--- config.mk ---
export PLATFORM = asap7
export DESIGN_NAME = dpram_fifo_ctrl
export DESIGN_NICKNAME = d
export VERILOG_FILES = /design/src/rtl/dpram_fifo_ctrl.sv
export SDC_FILE = /design/constraint.sdc
export NUM_CORES = 1
export LEC_CHECK = 0
export ABC_AREA = 1
export BUFFER_PORTS_ARGS = -buffer_cell BUFx3_ASAP7_75t_R
export CORE_ASPECT_RATIO = 0.8
export CORE_MARGIN = 2.5
export CORE_UTILIZATION = 47
export CORNER = TC
export DETAILED_ROUTE_END_ITERATION = 8
export GPL_ROUTABILITY_DRIVEN = 0
export PLACE_DENSITY = 0.78
export RECOVER_POWER = 25
export REMOVE_ABC_BUFFERS = 1
export SLEW_MARGIN = 25
export SYNTH_ARGS = -nofsm -noshare
export SYNTH_HDL_FRONTEND = slang
export SYNTH_SLANG_ARGS = --single-unit
--- constraint.sdc ---
# times in ps, capacitances in fF
create_clock -name clk -period 257 [get_ports clk]
set_input_delay 12.85 -clock clk [delete_from_list [all_inputs] [get_ports clk]]
set_output_delay 12.85 -clock clk [all_outputs]
set_load 1 [all_outputs]
--- src/rtl/dpram_fifo_ctrl.sv ---
// dpram_fifo_ctrl
// Circular-buffer FIFO controller in front of a 64x8 dual-port RAM with
// asynchronous read. Port A of the RAM is the write side and port B the read
// side. Upstream and downstream logic see a plain FIFO with full/empty flags,
// an occupancy count and sticky overflow/underflow flags. The asynchronous RAM
// read is registered to give a one-cycle-latency read output.
module dpram_fifo_ctrl #(
    parameter int DATA_WIDTH = 8,
    parameter int ADDR_WIDTH = 6
) (
    input  logic                  clk,
    input  logic                  rst_n,
    input  logic                  wr_en,
    input  logic [DATA_WIDTH-1:0] wr_data,
    input  logic                  rd_en,
    output logic [DATA_WIDTH-1:0] rd_data,
    output logic                  rd_valid,
    output logic                  full,
    output logic                  empty,
    output logic [ADDR_WIDTH:0]   count,
    output logic                  overflow,
    output logic                  underflow,
    output logic [DATA_WIDTH-1:0] ram_data_in_A,
    output logic [ADDR_WIDTH-1:0] ram_addr_A,
    output logic                  ram_mode_A,
    output logic [DATA_WIDTH-1:0] ram_data_in_B,
    output logic [ADDR_WIDTH-1:0] ram_addr_B,
    output logic                  ram_mode_B,
    input  logic [DATA_WIDTH-1:0] ram_data_out_B
);

    localparam logic [ADDR_WIDTH:0] PTR_ONE = 1;

    // Pointers carry one extra wrap bit so full and empty can be told apart
    // when the address bits are equal.
    logic [ADDR_WIDTH:0]   r_wr_ptr;
    logic [ADDR_WIDTH:0]   r_rd_ptr;
    logic [DATA_WIDTH-1:0] r_rd_data;
    logic                  r_rd_valid;
    logic                  r_overflow;
    logic                  r_underflow;

    logic w_full;
    logic w_empty;
    logic w_wr_accept;
    logic w_rd_accept;

    // Status decode from the registered pointers only.
    always_comb begin
        w_empty = (r_wr_ptr == r_rd_ptr);
        w_full  = (r_wr_ptr[ADDR_WIDTH-1:0] == r_rd_ptr[ADDR_WIDTH-1:0]) &&
                  (r_wr_ptr[ADDR_WIDTH] != r_rd_ptr[ADDR_WIDTH]);
    end

    // Request acceptance: a write while full is allowed only alongside a read,
    // and a read while empty is always rejected (no fall-through).
    // NOTE: the accepts are gated with rst_n so the combinational RAM write
    // strobe stays low during reset cycles; otherwise a write requested while
    // in reset would corrupt the RAM even though the pointers ignore it.
    always_comb begin
        w_wr_accept = rst_n & wr_en & (~w_full | rd_en);
        w_rd_accept = rst_n & rd_en & ~w_empty;
    end

    // Pointer advance; both wrap naturally at 2**(ADDR_WIDTH+1).
    // NOTE: sequential state uses non-blocking assignments so every register
    // samples the pre-edge values of the others, independent of block order.
    always_ff @(posedge clk) begin
        if (!rst_n) begin
            r_wr_ptr <= '0;
            r_rd_ptr <= '0;
        end else begin
            if (w_wr_accept) r_wr_ptr <= r_wr_ptr + PTR_ONE;
            if (w_rd_accept) r_rd_ptr <= r_rd_ptr + PTR_ONE;
        end
    end

    // Register the asynchronous RAM read word on each accepted pop. The RAM is
    // written on the same edge, so a pop while full captures the old word.
    always_ff @(posedge clk) begin
        if (!rst_n) begin
            r_rd_data  <= '0;
            r_rd_valid <= 1'b0;
        end else begin
            r_rd_valid <= w_rd_accept;
            if (w_rd_accept) r_rd_data <= ram_data_out_B;
        end
    end

    // Sticky error flags; only reset clears them.
    always_ff @(posedge clk) begin
        if (!rst_n) begin
            r_overflow  <= 1'b0;
            r_underflow <= 1'b0;
        end else begin
            if (wr_en && !w_wr_accept) r_overflow  <= 1'b1;
            if (rd_en && w_empty)      r_underflow <= 1'b1;
        end
    end

    // Output and RAM-side wiring. RAM contents are deliberately not cleared
    // on reset: after reset empty=1, so stale words can never be popped.
    always_comb begin
        rd_data       = r_rd_data;
        rd_valid      = r_rd_valid;
        full          = w_full;
        empty         = w_empty;
        count         = r_wr_ptr - r_rd_ptr;
        overflow      = r_overflow;
        underflow     = r_underflow;
        ram_data_in_A = wr_data;
        ram_addr_A    = r_wr_ptr[ADDR_WIDTH-1:0];
        ram_mode_A    = w_wr_accept;
        ram_data_in_B = '0;
        ram_addr_B    = r_rd_ptr[ADDR_WIDTH-1:0];
        ram_mode_B    = 1'b0;
    end

endmodule

==> summary.txt, run 1 <==
Status
  • Status: finished with violations
  • Failing checks: negative setup slack

Routing
  • Final wirelength: 645 um
  • Drt first pass iters: 4
  • Drt drc: 0
  • Detail Route Antenna Nets: 0
  • Via density: 5.572
  • WL/cell: 1.725 um
  • First DRT Iteration DRCs: 14
  • Vias: 2,084

Layout
  • Share of cells above drive strength 1: 0.5460
  • Layout area overhead: 41.61%
  • N_diodes: 0
  • Final Cell Area: 38.16 um2
  • Fin nets: 348

Timing
  • Worst setup margin: -58.86 ps
  • Final hold vios: 0
  • Worst clock skew: 5.781 ps
  • Setup Viol. Count Final: 33
  • Final period util: 1.229
  • Slew @ Worst Pin: 106.4 ps
  • Post-route setup TNS: -1231 ps
  • Worst slew margin: 0.6676
  • Unrepaired setup endpoints after global routing: true
  • WHS: 7.274 ps
  • Slew Viols, Final: 0
  • Achievable clock frequency: 3166 MHz
  • Tmin final: 315.9 ps

Pwr
  • Cell-internal power: 0.1806 mW
  • Part of the power in registers: 0.464
  • Net switching power: 0.07883 mW
  • Switching part of the total: 0.3038
  • Clk network pwr share: 0.198
  • PwrDens: 6799 nW/um2
  • Leak pwr: 43.88 nW
  • Maximum vdd ir drop: 3.063 mV
  • Proportion of power drawn by combinational gates: 0.338

Clock network
  • Reg clk slew, reported paths: 45 ps
  • # H-tree levels: 1
  • Clock buffer count from CTS: 3
  • Root Buffer: BUFx2
  • Worst-Skew Late Latency: 51 ps
  • CTS tree: built
  • Clk buf depth: 2
  • CTS sink cnt: 25

Die
  • Initial Utilization: 0.4936
  • Die area: 158.5 um2
  • Placement Rows: 24
  • Core Region: 54.59 um2
  • Die width: 13.47 um
  • Die Ht: 11.77 um
  • I/O pins: 70

Placement
  • I/O Buffers: 44
  • HPWL after DPL: 489.6 um
  • Post-Place Cell Area: 32.79 um2

Logic synthesis
  • Post-synthesis cell count: 228
  • Netlist cell types: 22
  • FF+latch count, synth: 25
  • Yosys warnings: 1
  • Post-Syn Area per Cell: 0.1182 um2
  • Sequential area share after synthesis: 0.2706
  • Syn Std Cell Area: 26.94 um2

Setup path
  • Reg-to-reg slack, setup: -55 ps
  • CP Cell Sequence: INVx2, NOR2x2, FAx1, NAND2x1, AND2x2, OAI21x1, NAND2x1, XOR2x2, BUFx3
  • Startpoint type of the worst setup path: register
  • Most used cell, CP: NAND2x1
  • Max incr delay on CP: 71 ps
  • Crit-path leading delay family: flip-flops
  • Setup crit end kind: primary output
  • CP Max Fanout: 3
  • Worst Path Required: 244 ps
  • Worst path slowest cell: DFFHQNx1
  • CP Class: register to primary output
  • Worst path buffer plus inverter count: 2
  • Worst r2r dst: rd_data[6]
  • Worst path arrival time: 303 ps
  • Reg2reg path depth: 10
  • Worst r2r src: r_wr_ptr[0]

Min path
  • HP Start: rst_n
  • Worst hold endpoint: r_rd_ptr[3]
  • Hold WC Path Type: primary input to register
  • Hold path depth: 4

Global route
  • Largest net degree at the start of global routing: 14
  • First-pass GRT wire length: 962 um
  • GR Util All Layers: 0.04724
  • Remaining global-route overflow: 0
  • Vias in the first global route: 1,983

Flow run
  • Total of max-cap violations: 0
[stage by stage]
stage	utilization	worst slack, ps	cells	total power, mW
floorplan	-	-28.62	199	0.1611
global placement	0.6007	-1.005	324	0.1876
detailed placement	0.6007	-4.468	324	0.1880
CTS	0.6691	-57.50	361	0.2489
global route	0.6990	-69.11	374	0.2661
finish	0.6990	-58.86	374	0.2594
[power by group through the flow]
| stage | Clock, mW | Sequential [mW] | Combinational (mW) |
|---|---|---|---|
| floorplan | 0 | 0.126 | 0.0348 |
| global placement | 0 | 0.126 | 0.0619 |
| detailed placement | 0 | 0.126 | 0.0622 |
| CTS | 0.0526 | 0.120 | 0.0760 |
| global route | 0.0539 | 0.121 | 0.0916 |
| finish | 0.0515 | 0.120 | 0.0876 |
[synth_stat cells (all sizes together)]
cell type  count  area [um2]
NOR3           2      0.3208
FA             1      0.2041
NAND2         35       3.062
AOI22          2      0.2916
XOR2          20       3.208
AND2           3      0.2624
NOR2          21       2.187
BUF           37       2.814
AO22           1      0.1312
AOI21         24       2.799
MAJ            1      0.1312
OAI21         15       1.750
INV           32       1.458
AO21           4      0.3499
TIELO          1     0.04374
XNOR2          3      0.4811
NAND3          1      0.1604
DFFHQN        25       7.290
[worst max-delay path by stage]
| stage | depth (start not counted) | slack [ps] | to | startpoint |
|---|---|---|---|---|
| after global routing | 9 | -69 | count[6] | r_wr_ptr[0] |
| after floorplan | 8 | -29 | rd_data[7] | r_wr_ptr[3] |
| after CTS | 9 | -57 | count[6] | r_wr_ptr[0] |
| final | 9 | -59 | count[6] | r_wr_ptr[0] |
| after detailed placement | 8 | -4 | rd_data[5] | r_wr_ptr[0] |
| after global placement | 9 | -1 | r_wr_ptr[2] | r_wr_ptr[0] |
[area by class of cell]
class | instances | area, um2
inverter | 32 | 1.516
tap | 48 | 1.400
timing repair buffer | 121 | 10.82
timing repair inverter | 1 | 0.05832
clock buffer | 4 | 0.2916
fill | 263 | 16.43
tie | 9 | 0.3937
sequential | 25 | 7.290
multi-input combinational | 134 | 16.39
[state kept, by name (all words and copies together), names as in the netlist]
name       cells
overflow       1
r_rd_ptr       7
r_wr_ptr       7
rd_data        8
rd_valid       1
underflow      1
[cells in the final DEF (no fill, tap or decap)]
cell,instances
INVx2,5
TIELOx1,9
NOR2x2,11
BUFx2,24
AND2x2,3
AOI22x1,2
NAND2x2,7
BUFx3,92
FAx1,1
MAJx2,1
XOR2x2,20
NOR3x1,1
NOR3x2,1
DFFHQNx1,25
OAI21x1,15
NAND2x1,28
AO21x1,4
INVx5,1
NAND3x2,1
INVx1,27
BUFx6f,9
XNOR2x2,3
AOI21x1,24
NOR2x1,11
AO22x1,1
[cells by family after synthesis]
family	after synthesis	synth area share
adders and majority gates	2	0.01245
and+or+nand+nor	62	0.2224
buffers and inverters	69	0.1585
xor gates and xnor gates	23	0.1369
DFF	25	0.2706
AOI/OAI and AO/OA	46	0.1975
other	1	0.001623
[worst min-delay path, stage by stage]
cell and delay (ps):
BUFx2 15, BUFx3 19, INVx1 17, AOI21x1 12
[repair_timing]
action | CTS | global route
hold buffers | 20 | 0
endpoints found under the hold margin | 12 | 0
pin swaps | 15 | 20
cloned | 0 | 2
setup buffers | 15 | 13
endpoints found under the setup margin | 23 | 33
resized for setup | 14 | 15
[layer usage]
layer / up-vias / global-route usage / wire length [um]
M6: 0 / 0.003891 / 3
M1: 850 / - / -
M2: 1077 / 0.09385 / 219
M3: 110 / 0.09094 / 298
M5: 8 / 0.01908 / 45
M4: 39 / 0.02408 / 78
M7: - / 0 / 0
No activity file was read; power rests on OpenSTA's default activity.
==> run 2: changes to the inputs <==
--- a/config.mk
+++ b/config.mk
@@ -9,11 +9,11 @@
 export BUFFER_PORTS_ARGS = -buffer_cell BUFx3_ASAP7_75t_R
 export CORE_ASPECT_RATIO = 0.8
 export CORE_MARGIN = 2.5
-export CORE_UTILIZATION = 47
+export CORE_UTILIZATION = 56
 export CORNER = TC
 export DETAILED_ROUTE_END_ITERATION = 8
 export GPL_ROUTABILITY_DRIVEN = 0
-export PLACE_DENSITY = 0.78
+export PLACE_DENSITY = 0.87
 export RECOVER_POWER = 25
 export REMOVE_ABC_BUFFERS = 1
 export SLEW_MARGIN = 25
==> constraint.sdc (replaced) <==
# times in ps, capacitances in fF
create_clock -name clk -period 390 [get_ports clk]
set_input_delay 19.5 -clock clk [delete_from_list [all_inputs] [get_ports clk]]
set_output_delay 19.5 -clock clk [all_outputs]
set_load 1 [all_outputs]
==> summary.txt, run 2 (synthesis results as in run 1) <==
Clock network
  • # H-tree levels: 1
  • Post-CTS Resized: 0
  • Clock buffer count from CTS: 3
  • Worst-Skew Late Latency: 52 ps
  • Reg clk slew, reported paths: 45 ps
  • CTS sink cnt: 25
  • Root Buffer: BUFx2
  • CTS tree: built
  • Clk buf depth: 2

Pwr
  • Part of the power in registers: 0.500
  • Net switching power: 0.04628 mW
  • Clk network pwr share: 0.268
  • Cell-internal power: 0.1134 mW
  • Maximum vdd ir drop: 2.512 mV
  • Switching part of the total: 0.2897
  • Leak pwr: 30.82 nW
  • Proportion of power drawn by combinational gates: 0.233
  • PwrDens: 5137 nW/um2

Setup path
  • Reg2reg path depth: 10
  • CP Class: register to primary output
  • Max incr delay on CP: 79 ps
  • Reg-to-reg slack, setup: 47 ps
  • Worst path arrival time: 340 ps
  • Startpoint type of the worst setup path: register
  • CP Max Fanout: 5
  • CP Cell Sequence: INVx1, NOR2x1, FAx1, NAND2x1, AND2x2, OAI21x1, NAND2x1, XOR2x2, BUFx3
  • Worst path slowest cell: DFFHQNx1
  • Most used cell, CP: NAND2x1
  • Worst Path Required: 371 ps
  • Setup crit end kind: primary output
  • Worst r2r dst: rd_data[7]
  • Worst r2r src: r_wr_ptr[3]

Layout
  • Fin nets: 285
  • Most frequent cells in the layout: 37 x BUFx3, 35 x NAND2x1, 31 x INVx1, 26 x BUFx2, 25 x DFFHQNx1
  • N_diodes: 0
  • Max FFs per register: 8
  • Commonest non-fill, non-tap cell in the layout: BUFx3
  • Final Cell Area: 31.10 um2
  • Share of cells above drive strength 1: 0.3726
  • Layout area overhead: 15.42%

Routing
  • Vias: 1,794
  • Drt first pass iters: 2
  • Drt drc: 0
  • First DRT Iteration DRCs: 29
  • Detail Route Antenna Nets: 0
  • Final wirelength: 554 um
  • WL/cell: 1.805 um
  • Via density: 5.844

Timing
  • Slew @ Worst Pin: 117.4 ps
  • Post-route setup TNS: 0 ps
  • Setup Viol. Count Final: 0
  • Final hold vios: 0
  • Tmin final: 359.0 ps
  • Achievable clock frequency: 2785 MHz
  • Worst slew margin: 0.6333
  • Slew Viols, Final: 0
  • Final period util: 0.9206
  • Worst clock skew: 5.177 ps
  • Unrepaired setup endpoints after global routing: false

Die
  • Die Ht: 11.20 um
  • Die area: 142.9 um2
  • Initial Utilization: 0.5916
  • I/O pins: 70
  • Placement Rows: 22
  • Core Region: 45.55 um2
  • Die width: 12.76 um

Min path
  • Worst hold endpoint: rd_data[4]
  • HP Start: ram_data_out_B[4]
  • Hold WC Path Type: primary input to register
  • Hold path depth: 4

Global route
  • Largest net degree at the start of global routing: 15
  • Remaining global-route overflow: 0
  • First-pass GRT wire length: 881 um
  • GR Util All Layers: 0.04689
  • Vias in the first global route: 1,743

Placement
  • I/O Buffers: 44
  • HPWL after DPL: 452.6 um
  • Post-Place Cell Area: 29.70 um2

Status
  • Status: complete, no violations

Flow run
  • Total of max-cap violations: 0
## run 2: changes by cell type in the layout (fill, tap and decap cells not counted), moves of 5 or more
cell and change:
BUFx3 -55, BUFx6f -9, NAND2x1 +7, NAND2x2 -7, INVx2 -5, NOR2x2 -5
## run 2: final cells by class
class	instances	area, um2
Timing Repair Buffer	60	4.913
Multi-Input combinational cell	133	15.34
Tie cell	9	0.3937
Inverter	32	1.458
Clock buffer	4	0.4228
Fill cell	248	14.45
Tap cell	44	1.283
Sequential cell	25	7.290
## run 2: metal layers
layer / track usage / vias to the layer above / wire (um)
M1: - / 725 / -
M3: 0.08731 / 85 / 247
M6: 0.004259 / 0 / 3
M7: 0 / - / 0
M5: 0.01236 / 8 / 28
M2: 0.08993 / 942 / 196
M4: 0.03787 / 34 / 78
## run 2: stage by stage
step / hold WS (ps) / setup slack (ps) / std cells / power [mW] / utilization
after floorplan: 20.37 / 104.4 / 199 / 0.1062 / -
after global placement: 39.04 / 90.64 / 288 / 0.1183 / 0.6520
after detailed placement: 39.04 / 86.58 / 288 / 0.1185 / 0.6520
after CTS: 0.5056 / 28.69 / 305 / 0.1601 / 0.6821
after global routing: 0.1615 / 16.81 / 307 / 0.1640 / 0.6828
final: 1.191 / 30.98 / 307 / 0.1597 / 0.6828
## run 2: how the worst max path moves through the flow
stage / cells after the start / endpoint / slack, ps / from
global placement: 8 / rd_data[7] / 91 / r_wr_ptr[3]
detailed placement: 8 / rd_data[7] / 87 / r_wr_ptr[3]
global route: 9 / count[6] / 17 / r_wr_ptr[0]
finish: 9 / count[6] / 31 / r_wr_ptr[0]
CTS: 9 / count[6] / 29 / r_wr_ptr[0]
floorplan: 8 / rd_data[7] / 104 / r_wr_ptr[3]
## run 2: worst max-delay path: cells and delay by family, from the launching register on
family / cells / cell delay (ps)
XOR/XNOR: 1 / 33
AND/OR/NAND/NOR: 4 / 72
adder cells (fa/ha/maj): 1 / 40
flip-flops: 1 / 79
AO/OA/AOI/OAI: 1 / 14
buffers and inverters: 2 / 49
## run 2: power groups by stage
stage | Combinational, mW | Sequential (mW) | Clock [mW]
after floorplan | 0.0229 | 0.0833 | 0
after global placement | 0.0349 | 0.0834 | 0
after detailed placement | 0.0351 | 0.0834 | 0
after CTS | 0.0374 | 0.0798 | 0.0428
after global routing | 0.0392 | 0.0800 | 0.0448
final | 0.0372 | 0.0798 | 0.0427
## run 2: what timing repair did
item                      in CTS  in global routing
hold endpoints to repair      11                  2
setup buffers                  0                  0
hold buffers                  13                  2
==> run 3: changes to the inputs <==
--- a/config.mk
+++ b/config.mk
@@ -13,10 +13,10 @@
 export CORNER = TC
 export DETAILED_ROUTE_END_ITERATION = 8
 export GPL_ROUTABILITY_DRIVEN = 0
-export PLACE_DENSITY = 0.87
+export PLACE_DENSITY = 0.86
 export RECOVER_POWER = 25
 export REMOVE_ABC_BUFFERS = 1
-export SLEW_MARGIN = 25
+export SLEW_MARGIN = 20
 export SYNTH_ARGS = -nofsm -noshare
 export SYNTH_HDL_FRONTEND = slang
 export SYNTH_SLANG_ARGS = --single-unit
==> summary.txt, run 3 (synthesis results as in run 1) <==
Setup path
  • Worst Path Required: 371 ps
  • Startpoint type of the worst setup path: register
  • CP Class: register to primary output
  • CP Max Fanout: 5
  • Setup crit end kind: primary output
  • Worst path arrival time: 340 ps

Timing
  • Worst clock skew: 5.151 ps
  • Tmin final: 359.8 ps
  • Final hold vios: 0
  • Final period util: 0.9224
  • Achievable clock frequency: 2780 MHz
  • Post-route setup TNS: 0 ps
  • Slew Viols, Final: 0
  • Worst slew margin: 0.6549
  • Setup Viol. Count Final: 0
  • Unrepaired setup endpoints after global routing: false
  • WHS: 0.6762 ps
  • Slew @ Worst Pin: 110.4 ps

Global route
  • GR Util All Layers: 0.04558
  • Largest net degree at the start of global routing: 15
  • First-pass GRT wire length: 840 um
  • Remaining global-route overflow: 0
  • Vias in the first global route: 1,723

Routing
  • Drt drc: 0
  • M2 wire length: 182 um
  • Vias: 1,802
  • Detail Route Antenna Nets: 0
  • Drt first pass iters: 3
  • WL/cell: 1.744 um
  • WL M3: 257 um
  • M4 wire len: 67 um
  • First DRT Iteration DRCs: 27
  • Final wirelength: 544 um
  • Via density: 5.776

Status
  • Status: complete, no violations

Layout
  • Most frequent cells in the layout: 37 x BUFx3, 35 x NAND2x1, 31 x INVx1, 31 x BUFx2, 25 x DFFHQNx1
  • Filler cells: 255
  • Non-filler instance count after layout: 312
  • Layout area overhead: 16.77%
  • Share of cells above drive strength 1: 0.3843
  • Footprint of the multi-input gates: 15.34 um2
  • N_diodes: 0
  • Commonest non-fill, non-tap cell in the layout: BUFx3
  • Register Area: 7.290 um2
  • Fin nets: 290
  • Max FFs per register: 8

Pwr
  • Part of the power in registers: 0.498
  • Leak pwr: 31.16 nW
  • Switching part of the total: 0.2880
  • Cell-internal power: 0.1140 mW
  • Maximum vdd ir drop: 1.682 mV
  • Proportion of power drawn by combinational gates: 0.235
  • Clk network pwr share: 0.267
  • PwrDens: 5092 nW/um2
  • Net switching power: 0.04613 mW

Die
  • Initial Utilization: 0.5916
  • Die width: 12.76 um
  • Core Region: 45.55 um2
  • Die Ht: 11.20 um
  • Die area: 142.9 um2
  • I/O pins: 70
  • Placement Rows: 22

Min path
  • Hold WC Path Type: primary input to register

Placement
  • HPWL after DPL: 452.7 um
  • Inst Count DP: 288
  • I/O Buffers: 44

Clock network
  • Clock buffer count from CTS: 3
  • # H-tree levels: 1
  • Root Buffer: BUFx2
  • Clk buf depth: 2
  • CTS sink cnt: 25
  • Worst-Skew Late Latency: 52 ps
  • Post-CTS Setup Repair Bufs: 0
  • Reg clk slew, reported paths: 45 ps
  • CTS tree: built

Flow run
  • Total of max-cap violations: 0
## run 3: worst paths after layout
check               startpoint          to  slack (ps)  cells past startpoint
max                r_wr_ptr[0]    count[6]          30                      9
min          ram_data_out_B[1]  rd_data[1]         0.7                      4
max reg2reg        r_wr_ptr[3]  rd_data[7]          49                     10
min reg2reg           overflow    overflow          66                      2
## run 3: metrics by stage
| step | instance area (um2) | util | setup slack [ps] | total power, mW |
|---|---|---|---|---|
| after CTS | 31.14 | 0.6837 | 29.68 | 0.1601 |
| after detailed placement | 29.70 | 0.6520 | 83.35 | 0.1183 |
| after floorplan | 24.48 | - | 104.4 | 0.1062 |
| final | 31.46 | 0.6908 | 30.25 | 0.1602 |
| after global placement | 29.70 | 0.6520 | 89.38 | 0.1182 |
| after global routing | 31.46 | 0.6908 | 18.44 | 0.1647 |
## run 3: area by class of cell
class                           instances  share of cell area
Inverter                               32             0.04634
Timing Repair Buffer                   65              0.1677
Tie cell                                9             0.01251
Tap cell                               44             0.04078
Clock buffer                            4             0.01344
Sequential cell                        25              0.2317
Multi-Input combinational cell        133              0.4875
## run 3: what timing repair did
item / in CTS / in global routing
gates resized for setup: 0 / 0
hold buffers: 14 / 6
endpoints found under the hold margin: 11 / 6
## run 3: critical path, cell delays in order, from the launching register on
cell	delay [ps]
DFFHQNx1	79
INVx1	32
NOR2x1	23
FAx1	40
NAND2x1	14
AND2x2	23
OAI21x1	15
NAND2x1	12
XOR2x2	33
BUFx3	17
## run 3: per-layer routing
| metal | share of wire | global-route usage |
|---|---|---|
| M2 | 0.33 | 0.08646 |
| M7 | 0 | 0 |
| M3 | 0.47 | 0.08989 |
| M6 | 0.0055 | 0.004259 |
| M5 | 0.063 | 0.01494 |
| M4 | 0.12 | 0.02847 |
## run 3: power by group through the flow
stage	Clock [mW]	Sequential, mW	Combinational, mW
after global routing	0.0449	0.0800	0.0398
final	0.0427	0.0799	0.0376
after global placement	0	0.0834	0.0347
after detailed placement	0	0.0834	0.0349
after CTS	0.0429	0.0799	0.0374
after floorplan	0	0.0833	0.0229
